### config.mk
export PLATFORM = ihp-sg13g2
export DESIGN_NAME = spram_stream_reader
export DESIGN_NICKNAME = d
export VERILOG_FILES = /design/src/rtl/spram_stream_reader.sv
export SDC_FILE = /design/constraint.sdc
export NUM_CORES = 1
export LEC_CHECK = 0
export BUFFER_PORTS_ARGS = -buffer_cell sg13g2_buf_4
export CAP_MARGIN = 20
export CORE_ASPECT_RATIO = 1.1
export CORE_UTILIZATION = 35
export CTS_BUF_LIST = sg13g2_buf_8
export DETAILED_ROUTE_END_ITERATION = 12
export PLACE_DENSITY = 0.54
export RECOVER_POWER = 25
export SYNTH_ARGS = -nofsm -noshare
export SYNTH_HDL_FRONTEND = slang
export SYNTH_SLANG_ARGS = --single-unit
### constraint.sdc
create_clock -name clk -period 1.3 [get_ports clk]
set_input_delay 0 -clock clk [delete_from_list [all_inputs] [get_ports clk]]
set_output_delay 0 -clock clk [all_outputs]
set_load 0.01 [all_outputs]
### src/rtl/spram_stream_reader.sv
// spram_stream_reader
//   Read engine for one single-port RAM bank. It takes (start address, length)
//   commands, reads the words through the shared RAM port's req/gnt arbiter, and
//   returns them as a valid/ready stream. The last beat of each burst is marked.
//   A 2-entry buffer absorbs the 1-cycle RAM read latency and downstream stalls.
// Ports
//   clk, rst_n             clock; asynchronous active-low reset
//   cmd_addr/len/valid     burst command (len 0 is accepted and ignored)
//   cmd_ready              high only when idle
//   ram_req/gnt/addr       read request; a read executes on req & gnt
//   ram_rdata              read data, valid the cycle after req & gnt
//   out_data/valid/last    output stream (buffer head)
//   out_ready              downstream ready
//   busy                   a command is in progress
module spram_stream_reader #(
  parameter int unsigned DATA_WIDTH = 8,
  parameter int unsigned RAM_DEPTH  = 32,
  parameter int unsigned ADDR_WIDTH = $clog2(RAM_DEPTH),
  parameter int unsigned LEN_WIDTH  = ADDR_WIDTH + 1
) (
  input  logic                  clk,
  input  logic                  rst_n,
  input  logic [ADDR_WIDTH-1:0] cmd_addr,
  input  logic [LEN_WIDTH-1:0]  cmd_len,
  input  logic                  cmd_valid,
  output logic                  cmd_ready,
  output logic                  ram_req,
  input  logic                  ram_gnt,
  output logic [ADDR_WIDTH-1:0] ram_addr,
  input  logic [DATA_WIDTH-1:0] ram_rdata,
  output logic [DATA_WIDTH-1:0] out_data,
  output logic                  out_valid,
  input  logic                  out_ready,
  output logic                  out_last,
  output logic                  busy
);

  localparam logic [ADDR_WIDTH-1:0] ADDR_MAX = ADDR_WIDTH'(RAM_DEPTH - 1);

  typedef enum logic [1:0] {IDLE, READ, DRAIN} state_e;

  state_e                state_q, state_d;
  logic [ADDR_WIDTH-1:0] addr_q;
  logic [LEN_WIDTH-1:0]  remaining_q;
  logic                  inflight_q;
  logic                  inflight_last_q;
  logic [DATA_WIDTH-1:0] buf_data_q [2];
  logic [1:0]            buf_last_q;
  logic                  rd_ptr_q, wr_ptr_q;
  logic [1:0]            count_q;

  logic                  cmd_fire, gnt_fire, pop, push, final_word;
  logic [2:0]            occupancy;

  assign cmd_fire   = cmd_valid & cmd_ready;
  assign gnt_fire   = ram_req & ram_gnt;
  assign pop        = out_valid & out_ready;
  assign push       = inflight_q;
  assign final_word = (remaining_q == LEN_WIDTH'(1));

  assign ram_addr  = addr_q;
  assign out_valid = (count_q != 2'd0);
  assign out_data  = buf_data_q[rd_ptr_q];
  // The head slot keeps stale flags after it drains, so gate last with valid.
  assign out_last  = out_valid & buf_last_q[rd_ptr_q];

  // State register
  always_ff @(posedge clk or negedge rst_n) begin
    if (!rst_n) state_q <= IDLE;
    else        state_q <= state_d;
  end

  // Next-state logic
  always_comb begin
    state_d = state_q;
    unique case (state_q)
      IDLE:    if (cmd_fire && cmd_len != '0) state_d = READ;
      READ:    if (gnt_fire && final_word)    state_d = DRAIN;
      DRAIN:   if (pop && out_last)           state_d = IDLE;
      default: state_d = IDLE;
    endcase
  end

  // Outputs. The credit check counts the entry that will hold each word after
  // this cycle's push/pop, so an issued read always has room in the buffer.
  always_comb begin
    cmd_ready = (state_q == IDLE);
    busy      = (state_q != IDLE);
    occupancy = {1'b0, count_q} + {2'b00, inflight_q} - {2'b00, pop};
    ram_req   = (state_q == READ) && (remaining_q != '0) && (occupancy < 3'd2);
  end

  // Address / length / in-flight tracking
  always_ff @(posedge clk or negedge rst_n) begin
    if (!rst_n) begin
      addr_q          <= '0;
      remaining_q     <= '0;
      inflight_q      <= 1'b0;
      inflight_last_q <= 1'b0;
    end else begin
      if (cmd_fire && cmd_len != '0) begin
        addr_q      <= cmd_addr;
        remaining_q <= cmd_len;
      end else if (gnt_fire) begin
        addr_q      <= (addr_q == ADDR_MAX) ? '0 : addr_q + 1'b1;
        remaining_q <= remaining_q - 1'b1;
      end
      inflight_q      <= gnt_fire;
      inflight_last_q <= gnt_fire & final_word;
    end
  end

  // 2-entry output buffer
  always_ff @(posedge clk or negedge rst_n) begin
    if (!rst_n) begin
      for (int unsigned i = 0; i < 2; i++) buf_data_q[i] <= '0;
      buf_last_q <= '0;
      rd_ptr_q   <= 1'b0;
      wr_ptr_q   <= 1'b0;
      count_q    <= '0;
    end else begin
      if (push) begin
        buf_data_q[wr_ptr_q] <= ram_rdata;
        buf_last_q[wr_ptr_q] <= inflight_last_q;
        wr_ptr_q             <= ~wr_ptr_q;
      end
      if (pop) rd_ptr_q <= ~rd_ptr_q;
      unique case ({push, pop})
        2'b10:   count_q <= count_q + 1'b1;
        2'b01:   count_q <= count_q - 1'b1;
        default: count_q <= count_q;
      endcase
    end
  end

endmodule

# == After elaboration in Yosys (flattened, before gate mapping) ==
# Cells that the tools add are included.
# classes
n_addsub,6
mul,0
n_div,0
magnitude_cmp,7
n_eq_ne,9
shift,0
n_mux,21
n_bitwise,9
n_reduce_logical,15
# ops
op,count
two-way mux 8 bit,4
bitwise mux 16 bit,1
two-way mux 5 bit,3
two-way mux 6 bit,2
nonzero test 6 bit,2
demux 8 bit (select 1 bit),1
nonzero test 2 bit,4
logical AND 1 bit,7
"equality test 6 x 1 -> 1 bit, second input constant",1
two-way mux 2 bit,3
one-hot mux 2 bit (3 select lines),1
"subtractor 6 x 1 -> 6 bit, second input constant",1
"adder 5 x 1 -> 5 bit, second input constant",1
bitwise AND 1 bit,5
"equality test 5 bit, second input constant",1
"equality test 2 x 1 -> 1 bit, second input constant",2
"equality test 2 bit, second input constant",2
"greater-or-equal comparator 2 bit, second input constant",2
"less-than comparator 1 x 2 -> 1 bit, second input constant",2
"inequality test 2 bit, second input constant",2
NOT 1 -> 2 bit,2
one-hot mux 2 bit (2 select lines),1
adder 2 x 1 -> 3 bit,1
"less-than comparator 3 x 2 -> 1 bit, second input constant",1
12 further kinds,15
# word_totals
regBits,37
latchBits,0
ramBits,0
romBits,0
in_bits,24
out_inout_bits,18
elab_cells,78
mem_count,0

# == Longest topological paths before layout ==
# Gate-level depths: netlist of run 1.
# logic_depth
depth_word,9
ltp_mapped,6

# == Worst setup path after synthesis of run 1 ==
# No wires, ideal clock.
# synth_path
path_type,register -> register
start,register inflight_q
end,"register addr_q[2], in the netlist ram_addr[2]"
setup_time_ns,0.117
arrival_ns,0.950
required_time_ns,1.183
path_slack_ns,0.233
stages_incl_launch_ff,6
path_buffers,0
cell_sequence,dfrbpq_1 nor2b_2 o21ai_1 and4_1 xor2_1 mux2_1
# synth_between
elab_chain_len,6
# synth_lines
item,line,text
from (decl),45,logic inflight_q;
from (signal assigned),108,inflight_q <= gnt_fire;
adder 2 x 1 -> 3 bit,89,"occupancy = {1'b0, count_q} + {2'b00, inflight_q} - {2'b00, pop};"
subtractor 3 x 1 -> 3 bit,89,
less-than comparator 3 x 2 -> 1 bit,90,ram_req = (state_q == READ) && (remaining_q != '0) && (occupancy < 3'd2);
logical AND 1 bit,90,
bitwise AND 1 bit,56,assign gnt_fire = ram_req & ram_gnt;
nonzero test 2 bit (no line),--,
to (signal assigned),102,addr_q <= cmd_addr;
to (signal assigned),105,addr_q <= (addr_q == ADDR_MAX) ? '0 : addr_q + 1'b1;
to (decl),43,logic [ADDR_WIDTH-1:0] addr_q;
# Every way passes these cells.
# A chain may end at the register's enable or synchronous reset.

# == Worst setup path in the final report of run 1 ==
# layout_path
start,register remaining_q[2]
end,"register addr_q[2], in the netlist ram_addr[2]"
# layout_between
elab_chain_len,5
# layout_lines
item,line,text
from (decl),44,logic [LEN_WIDTH-1:0] remaining_q;
from (signal assigned),103,remaining_q <= cmd_len;
from (signal assigned),106,remaining_q <= remaining_q - 1'b1;
nonzero test 6 bit,90,
logical AND 1 bit (2 in series),90,
bitwise AND 1 bit,56,
nonzero test 2 bit (no line),--,
# Every way passes these cells.

==> reports/metrics.yaml, run 1 <==
yosysUniqueCellTypes: 30
critPathKind: "reg -> reg"
fin_worst_hold_slack_ns: 0.00671
cp_cell_sequence: "nor4_2, nand2_2, and4_1, xor2_1, mux2_1"
gp_congestion: 0.543
synth_area_sq_mm: 0.00332
area_growth_pct: 28.3
finalWirelength_microns: 6120
slowest_stage: "sg13g2_nor4_2"
cp-end-kind: "flop"
total_global_routing_track_utilization_pct: 5.15
hold-path-cell-count: 3
grt_pass1_wl_microns: 9940
fin_total_pwr_mw: 2.51
cp_max_fo: 7
power_density_mw_per_mm2: 589
drt_iter0_markers: 82
worst-r2r-setup-slack_ns: 0.14
hold_end: "remaining_q[0]"
num_antenna_cells: 0
initial_utilization_pct: 36.6
clkSlewWorstSetupHoldPaths_ns: 0.03
timing.critical_path.required_ns: 1.35
postSynth.topFlopCell: "sg13g2_dfrbpq_1"
std_cell_rows: 26
fanout_violations: 0
worst-endpoint-arrival_ns: 1.21
die_w_microns: 128
via_density: 6.03
grt_start_max_net_pins: 9
cts.sink_count: 37
hold_violations: 0
clk_root_buffer_cell: "sg13g2_buf_8"
hp-start: "cmd_len[0]"
hpwl_microns: 4750
routedWlPerCell_microns: 26.7
drt.antenna.violating_nets: 0
die_y_microns: 137
finalClockSkew_ns: 0.00157
synth.yosys.warnings: 1
tap_cells: 0
drt-pass1-iter-count: 4
slowest_delay_ns: 0.29
maxCapViolations: 0
crit-reg2reg-launch: "remaining_q[2]"
critical_path.startpoint_type: "flop"
r2r-end: "ram_addr[2]"
synthesis.nets: 188
cts-root-to-sink-buffers: 2
outcome: "finished, final reports clean"
grt-ovfl-total: 0
ir_drop_v: 0.00529
timing.final.max_slew_violations: 0
avgSynthCellArea_sq_um: 20.2
min_period_ns: 1.16
drc: 0
clock_latency_ns: 0.17
final-setup-viol-count: 0
synth_seq_cells: 37
count_of_boundary_i_o_pins: 42
number_of_h_tree_levels: 3
num-fill-cells: 529
first_global_vias: 1554
hold_path.class: "in -> reg"
p_leak_nw: 328
seq_area_frac_synth_pct: 54.6
cts_tree: "built"
worst_slew_margin_rel_pct: 89.4
rsz_0062_raised_after_global_routing: "false"
timing_worst_slew_pin_value_ns: 0.267
design.core.area_sq_mm: 0.00906
post_synthesis_instance_total: 164
ff2ff_path_depth: 5
number_of_antenna_violations_at_the_first_check_in_global_routing: 0
drive_gt1_share_pct: 25.8
maxClockFrequency_mhz: 860
io_buffers: 41
setup-tns-final_ns: 0
via_count: 1381
design.final.nets: 252
number_of_clock_buffers_inserted_by_tritoncts: 9
die-area_sq_mm: 0.0175
layout_worst_path_cycle_share_pct: 89.4
critical path, delay by kind of cell, from the launching register on:
| family | cells | cell delay [ns] |
|---|---|---|
| xor gates and xnor gates | 1 | 0.10 |
| DFF | 1 | 0.23 |
| muxes | 1 | 0.13 |
| and+or+nand+nor | 3 | 0.58 |
cells in the mapped netlist, types with 2 or more instances:
cell type | count | share of area, %
sg13g2_a21o_1 | 3 | 1.1
sg13g2_nor2_1 | 7 | 1.5
sg13g2_nand2b_1 | 5 | 1.4
sg13g2_inv_1 | 8 | 1.3
sg13g2_and4_1 | 2 | 0.87
sg13g2_dfrbpq_1 | 37 | 55
sg13g2_nand3_1 | 4 | 1.1
sg13g2_mux2_1 | 33 | 18
sg13g2_buf_1 | 3 | 0.66
sg13g2_nand4_1 | 3 | 0.98
sg13g2_nand3b_1 | 4 | 1.5
sg13g2_nor3_1 | 6 | 1.6
sg13g2_o21ai_1 | 8 | 2.2
sg13g2_xnor2_1 | 2 | 0.87
sg13g2_or4_1 | 2 | 0.87
sg13g2_nor2b_1 | 2 | 0.55
sg13g2_nand2_1 | 13 | 2.8
sg13g2_xor2_1 | 5 | 2.2
sg13g2_a21oi_1 | 6 | 1.6
power by group:
part	total [mW]	switching [mW]	internal [mW]
sequential	1.55	0.00659	1.54
combinational	0.144	0.0551	0.0887
clock	0.817	0.302	0.514
total	2.51	0.364	2.14
per-stage QoR:
step | worst slack (ns) | cell area, sq um | instances | utilization (%)
3_5_place_dp | 0.115 | 3970 | 212 | 43.8
4_1_cts | 0.102 | 4230 | 226 | 46.7
6_report | 0.138 | 4260 | 229 | 47.0
2_1_floorplan | 0.233 | 3320 | 164 | -
3_3_place_gp | 0.140 | 3970 | 212 | 43.8
5_1_grt | 0.0298 | 4260 | 229 | 47.0
flip-flops by register name (all words and copies together), names as in the netlist:
name	count
buf_data_q	16
remaining_q	6
ram_addr	5
buf_last_q	2
count_q	2
state_q	2
inflight_last_q	1
inflight_q	1
rd_ptr_q	1
wr_ptr_q	1
worst max path at each step:
stage,cells past startpoint,slack [ns],from,to
2_1_floorplan,5,0.23,inflight_q,ram_addr[2]
3_3_place_gp,5,0.14,inflight_q,remaining_q[4]
3_5_place_dp,5,0.11,inflight_q,remaining_q[2]
4_1_cts,5,0.10,inflight_q,ram_addr[2]
5_1_grt,6,0.03,remaining_q[2],remaining_q[0]
6_report,5,0.14,remaining_q[2],ram_addr[2]
kinds of logic (layout without fill, tap and decap cells):
logic type	count (synthesis)	count (layout)	share of synthesized area, %
AND/OR/NAND/NOR	56	56	16.3
buffers and inverters	12	77	2.24
XOR/XNOR	7	7	3.06
flip-flops	37	37	54.6
AO/OA/AOI/OAI	19	19	5.74
multiplexers	33	33	18.0
routing by layer:
layer	vias to the layer above	GRT usage [%]	routed length, microns	part of all wire (%)
Metal3	6	8.72	2970	49
Metal4	0	0	22	0.36
Metal1	735	-	-	-
Metal2	640	12.2	3130	51
Metal5	-	0	0	0
cell usage in the layout (no fill, tap or decap), types with 7 or more instances in the layout:
cell             netlist  final
sg13g2_buf_4           0     40
sg13g2_dfrbpq_1       37     37
sg13g2_mux2_1         33     33
sg13g2_nand2_1        13     13
sg13g2_inv_1           8     11
sg13g2_buf_1           3     11
sg13g2_buf_8           0      9
sg13g2_o21ai_1         8      8
sg13g2_nor2_1          7      7
area by class of cell:
type	count	area (sq um)	share of cell area, %
multi-input combinational	115	1440	33.9
clock inverter	3	16.3	0.383
timing repair buffer	57	729	17.1
clock buffer	9	212	4.99
inverter	8	43.5	1.02
sequential	37	1810	42.6
what timing repair did:
item / in CTS / in global routing
setup buffers: 0 / 3
setup endpoints to repair: 0 / 4
hold buffers: 2 / 0
resized for setup: 0 / 2
hold endpoints to repair: 2 / 0
(Power assumes the default switching activity.)
==> run 2: changes to the inputs <==
PLACE_DENSITY = 0.68   (was 0.54)
==> run 2 against run 1 <==
  * Count of clock-buffer cells in the layout did not move
  * Register-to-register slack barely moved
  * Clock skew rose by 0.0018 ns
  * Wire length fell by 3.1%
  * Setup slack got worse by 0.010 ns
  * Utilization fell by 0.080 points
  * Combinational power barely moved
  * Largest cell class unchanged
==> reports/metrics.yaml, run 2 (synthesis results as in run 1) <==
max_flop_register: "buf_data_q"
timing.critical_path.required_ns: 1.33  # -0.02 ns
timing_worst_slew_pin_value_ns: 0.324  # +0.0570 ns
initial_utilization_pct: 36.6  # unchanged
clk_root_buffer_cell: "sg13g2_buf_8"
tap_cells: 0  # unchanged
first_global_vias: 1514  # -2.6%
final-seq-area_sq_mm: 0.00181  # unchanged
hold_violations: 0  # unchanged
ff2ff_path_depth: 5  # unchanged
cp-end-kind: "flop"
multi_input_area_sq_mm: 0.00143  # -0.88%
power_density_mw_per_mm2: 591  # +0.39%
number_of_clock_buffers_inserted_by_tritoncts: 9  # unchanged
drc: 0  # unchanged
setup_ws_ns: 0.127  # -0.0104 ns
num-fill-cells: 532  # +0.57%
total_global_routing_track_utilization_pct: 5.02  # -0.13 points
clockPowerShare_pct: 32.7  # about the same
cts_tree: "built"
combinational_group_share_of_total_power_pct: 5.8  # about the same
cellInternalPower_mw: 2.15  # about the same
drt-pass1-iter-count: 4  # unchanged
crit-reg2reg-launch: "inflight_q"
outcome: "finished, final reports clean"
layout.cells.most_common: "sg13g2_buf_4"
die_y_microns: 137  # unchanged
largest_register_ffs: 16  # unchanged
hold_path.class: "in -> reg"
clkSlewWorstSetupHoldPaths_ns: 0.03  # about the same
ir_drop_v: 0.00297  # -44%
worst-r2r-setup-slack_ns: 0.13  # about the same
worst-endpoint-arrival_ns: 1.21  # about the same
most-common-layout-cells: "sg13g2_buf_4 (40), sg13g2_dfrbpq_1 (37), sg13g2_mux2_1 (33)"
critical_path.startpoint_type: "flop"
drt.antenna.violating_nets: 0  # unchanged
hp-start: "cmd_len[3]"
number_of_h_tree_levels: 3  # unchanged
place_worst_setup_slack_ns: 0.157  # +0.0427 ns
worst_slew_margin_rel_pct: 87.1  # -2.3 points
min_period_ns: 1.17  # +0.0104 ns
num_antenna_cells: 0  # unchanged
setup-tns-final_ns: 0  # unchanged
p_leak_nw: 329  # +0.22%
count_of_boundary_i_o_pins: 42  # unchanged
io_buffers: 41  # unchanged
cp_max_fo: 7  # unchanged
hpwl_microns: 4660  # -1.8%
design.core.area_sq_mm: 0.00906  # unchanged
via_density: 5.94  # -1.5%
p_sw_share_pct: 14.6  # +0.13 points
net-switching-power_mw: 0.368  # +1.1%
timing.final.max_slew_violations: 0  # unchanged
die_w_microns: 128  # unchanged
finalWirelength_microns: 5930  # -3.1%
clock_latency_ns: 0.17  # about the same
via_count: 1360  # -1.5%
postLayoutCellArea_sq_mm: 0.00425  # -0.17%
std_cell_rows: 26  # unchanged
place_area_sq_mm: 0.00399  # +0.50%
drt_iter0_markers: 59  # -28%
hold-path-cell-count: 3  # unchanged
layout_worst_path_cycle_share_pct: 90.2  # +0.80 points
rsz_0062_raised_after_global_routing: "false"
maxCapViolations: 0  # unchanged
grt-ovfl-total: 0  # unchanged
routedWlPerCell_microns: 25.9  # -3.1%
drive_gt1_share_pct: 24.0  # -1.7 points
power_frac_seq_pct: 61.6  # about the same
number_of_antenna_violations_at_the_first_check_in_global_routing: 0  # unchanged
grt_start_max_net_pins: 9  # unchanged
grt_pass1_wl_microns: 9480  # -4.6%
design.final.nets: 252  # unchanged
fin_total_pwr_mw: 2.51  # +0.22%
maxClockFrequency_mhz: 853  # -0.88%
final_util_pct: 46.9  # -0.080 points
final-setup-viol-count: 0  # unchanged
fanout_violations: 0  # unchanged
critPathKind: "reg -> reg"
finalClockSkew_ns: 0.00335  # +0.00179 ns
area_growth_pct: 28.1
die-area_sq_mm: 0.0175  # unchanged
gp_congestion: 0.522  # -3.8%
cts-root-to-sink-buffers: 2  # unchanged
cts.sink_count: 37  # unchanged
hold_end: "remaining_q[3]"
r2r-end: "remaining_q[0]"
[run 2: cell count changes in the layout (fill, tap and decap cells not counted)]
cell / change
sg13g2_a21oi_1: +1
sg13g2_a21oi_2: -1
sg13g2_buf_1: +1
sg13g2_buf_2: -2
sg13g2_dlygate4sd3_1: +1
sg13g2_nor3_1: +1
sg13g2_nor3_2: -1
[run 2: layer usage]
metal,up-vias,track usage (%),routed length (microns)
Metal1,736,-,-
Metal2,603,11.6,2920
Metal3,21,8.65,2940
Metal4,0,0,75
Metal5,-,0,0
[run 2: power by group through the flow]
stage                     registers, mW  clock network [mW]  logic, mW
after global routing               1.55               0.888      0.157
after global placement             1.56                   0      0.143
after CTS                          1.55               0.838      0.151
final                              1.55               0.821      0.145
after floorplan                    1.56                   0     0.0501
after detailed placement           1.56                   0      0.144
[run 2: final cells by class]
class / count / share of cell area (%)
clock buffer: 9 / 4.99
clock inverter: 3 / 0.384
inverter: 8 / 1.02
multi-input combinational: 115 / 33.7
sequential: 37 / 42.6
timing repair buffer: 57 / 17.3
[run 2: repair_timing]
item | CTS | global route
setup buffers | 0 | 0
hold endpoints to repair | 3 | 0
hold buffers | 3 | 0
resized for setup | 0 | 0
[run 2: stage by stage]
stage,cells,hold slack [ns]
2_1_floorplan,164,0.0955
3_3_place_gp,214,0.161
3_5_place_dp,214,0.164
4_1_cts,229,0.00121
5_1_grt,229,0.00827
6_report,229,0.00813
[run 2: worst max path at each step]
stage	slack [ns]	startpoint	endpoint	cells past startpoint
3_5_place_dp	0.16	state_q[1]	remaining_q[4]	5
6_report	0.13	inflight_q	remaining_q[0]	5
3_3_place_gp	0.20	inflight_q	remaining_q[2]	6
4_1_cts	0.14	inflight_q	remaining_q[0]	5
5_1_grt	0.05	inflight_q	ram_addr[0]	5
2_1_floorplan	0.23	inflight_q	ram_addr[2]	5
[run 2: critical path, cell delays in order (launching register included)]
cell and delay [ns]:
sg13g2_dfrbpq_1 0.18, sg13g2_nor2b_2 0.09, sg13g2_o21ai_1 0.27, sg13g2_nand3_1 0.23, sg13g2_xor2_1 0.15, sg13g2_o21ai_1 0.11
==> run 3: changes to the inputs <==
CTS_BUF_LIST = default   (was sg13g2_buf_8)
REMOVE_ABC_BUFFERS = 1   (was default)
==> run 3 against run 2 <==
  * Wire length grew 3.4%
  * Setup slack gained 0.0048 ns
  * Largest cell class unchanged
  * Register-to-register slack is essentially flat
  * Worst hold slack gained 0.076 ns
  * Critical path type unchanged
  * Utilization grew 2.5 points
  * Die area is the same
  * First-iteration DRC count is the same
==> reports/metrics.yaml, run 3 (synthesis results as in run 1) <==
fanout_violations: 0  # unchanged
timing.final.max_slew_violations: 0  # unchanged
postLayoutCellArea_sq_mm: 0.00448  # +5.3%
rsz_0062_raised_after_global_routing: "false"
grt_start_max_net_pins: 9  # unchanged
cts.repair_timing.setup_buffer_count: 0  # unchanged
drt-pass1-iter-count: 4  # unchanged
count_of_boundary_i_o_pins: 42  # unchanged
p_leak_nw: 316  # -3.7%
finalClockSkew_ns: 0.00730  # +0.00395 ns
place_area_sq_mm: 0.00400  # +0.14%
die_w_microns: 128  # unchanged
num-fill-cells: 521  # -2.1%
first_global_vias: 1644  # +8.6%
most-common-layout-cells: "sg13g2_buf_4 (44), sg13g2_dfrbpq_1 (37), sg13g2_mux2_1 (33)"
timing.critical_path.required_ns: 1.41  # +0.08 ns
cp_max_fo: 5  # -2
maxCapViolations: 0  # unchanged
drt.antenna.violating_nets: 0  # unchanged
clk_root_buffer_cell: "sg13g2_buf_4"
std_cell_rows: 26  # unchanged
cts_tree: "built"
final_util_pct: 49.4  # +2.5 points
routedWlPerCell_microns: 24.6  # -4.9%
critical_path.startpoint_type: "flop"
finalWirelength_microns: 6130  # +3.4%
ff2ff_path_depth: 6  # +1
outcome: "finished, final reports clean"
gp_congestion: 0.509  # -2.5%
grt-ovfl-total: 0  # unchanged
initial_utilization_pct: 36.6  # unchanged
max_flop_register: "buf_data_q"
design.core.area_sq_mm: 0.00906  # unchanged
area_growth_pct: 34.9
number_of_clock_buffers_inserted_by_tritoncts: 9  # unchanged
num_antenna_cells: 0  # unchanged
power_density_mw_per_mm2: 501  # -15%
clkSlewWorstSetupHoldPaths_ns: 0.04  # about the same
worst_slew_margin_rel_pct: 90.1  # +3.0 points
place_worst_setup_slack_ns: 0.130  # -0.0276 ns
ir_drop_v: 0.00387  # +31%
min_period_ns: 1.17  # -0.00476 ns
hold_path.class: "in -> reg"
die-area_sq_mm: 0.0175  # unchanged
hold_violations: 0  # unchanged
cp-end-kind: "flop"
drt_iter0_markers: 59  # unchanged
layoutNonFillerInstCount: 249  # +8.7%
via_count: 1437  # +5.7%
layout_worst_path_cycle_share_pct: 89.8  # -0.37 points
fin_worst_hold_slack_ns: 0.0843  # +0.0762 ns
post-place-cells: 216  # +0.93%
timing_worst_slew_pin_value_ns: 0.248  # -0.0761 ns
final-setup-viol-count: 0  # unchanged
clock_latency_ns: 0.23  # +0.06 ns
die_y_microns: 137  # unchanged
setup_ws_ns: 0.132  # +0.00476 ns
tap_cells: 0  # unchanged
grt_pass1_wl_microns: 9970  # +5.2%
largest_register_ffs: 16  # unchanged
cts.sink_count: 37  # unchanged
number_of_antenna_violations_at_the_first_check_in_global_routing: 0  # unchanged
io_buffers: 41  # unchanged
drive_gt1_share_pct: 20.5  # -3.5 points
critPathKind: "reg -> reg"
number_of_h_tree_levels: 3  # unchanged
hold-path-cell-count: 5  # +2
setup-tns-final_ns: 0  # unchanged
maxClockFrequency_mhz: 856  # +0.41%
drc: 0  # unchanged
worst-endpoint-arrival_ns: 1.28  # +0.07 ns
layout.cells.most_common: "sg13g2_buf_4"
cts-root-to-sink-buffers: 2  # unchanged
total_global_routing_track_utilization_pct: 5.16  # +0.14 points
via_density: 5.77  # -2.8%
hpwl_microns: 4550  # -2.3%
design.final.nets: 272  # +7.9%
fin_total_pwr_mw: 2.24  # -11%
[run 3: changes by cell type in the layout (fill, tap and decap cells not counted), sizes merged]
cell and change:
buf -2, dlygate4sd2 +4, dlygate4sd3 +18
[run 3: power by group]
group,switching [mW],internal (mW)
Clock,0.260,0.260
Combinational,0.0600,0.120
Sequential,0.00677,1.54
Total,0.327,1.92
[run 3: final timing paths]
check,to,from,slack (ns)
worst min register to register,wr_ptr_q,wr_ptr_q,0.30
worst min-delay path,ram_addr[4],cmd_valid,0.08
worst max register to register,remaining_q[2],inflight_q,0.13
max in group asynchronous,buf_data_q[4],rst_n,0.46
worst max-delay path,remaining_q[2],inflight_q,0.13
min in group asynchronous,remaining_q[4],rst_n,0.37
[run 3: final cells by class]
class                   instances  area (sq um)  share of cell area (%)
flip-flops and latches         37          1810                    40.5
repair buffers                 77          1040                    23.1
multi-input cells             115          1440                    32.1
clock buffers                   9           131                    2.92
clock inverters                 3          16.3                   0.365
inverters                       8          43.5                   0.973
[run 3: critical path: stages (launching register included)]
cell	delay [ns]
sg13g2_dfrbpq_1	0.19
sg13g2_buf_1	0.12
sg13g2_nand2b_1	0.06
sg13g2_a21oi_1	0.11
sg13g2_nor3_1	0.24
sg13g2_mux2_1	0.22
sg13g2_mux2_1	0.11
[run 3: what timing repair did]
| item | CTS | global route |
|---|---|---|
| endpoints found under the setup margin | 0 | 2 |
| gates resized for setup | 0 | 1 |
| hold endpoints to repair | 30 | 0 |
| hold buffers | 21 | 0 |
[run 3: metal layers]
metal   global-route usage [%]  share of wire, %  up-vias  wire, microns
Metal1                       -                 -      775              -
Metal4                       0              0.21        0             13
Metal2                    12.1                51      656           3150
Metal5                       0                 0        -              0
Metal3                    8.78                48        6           2970
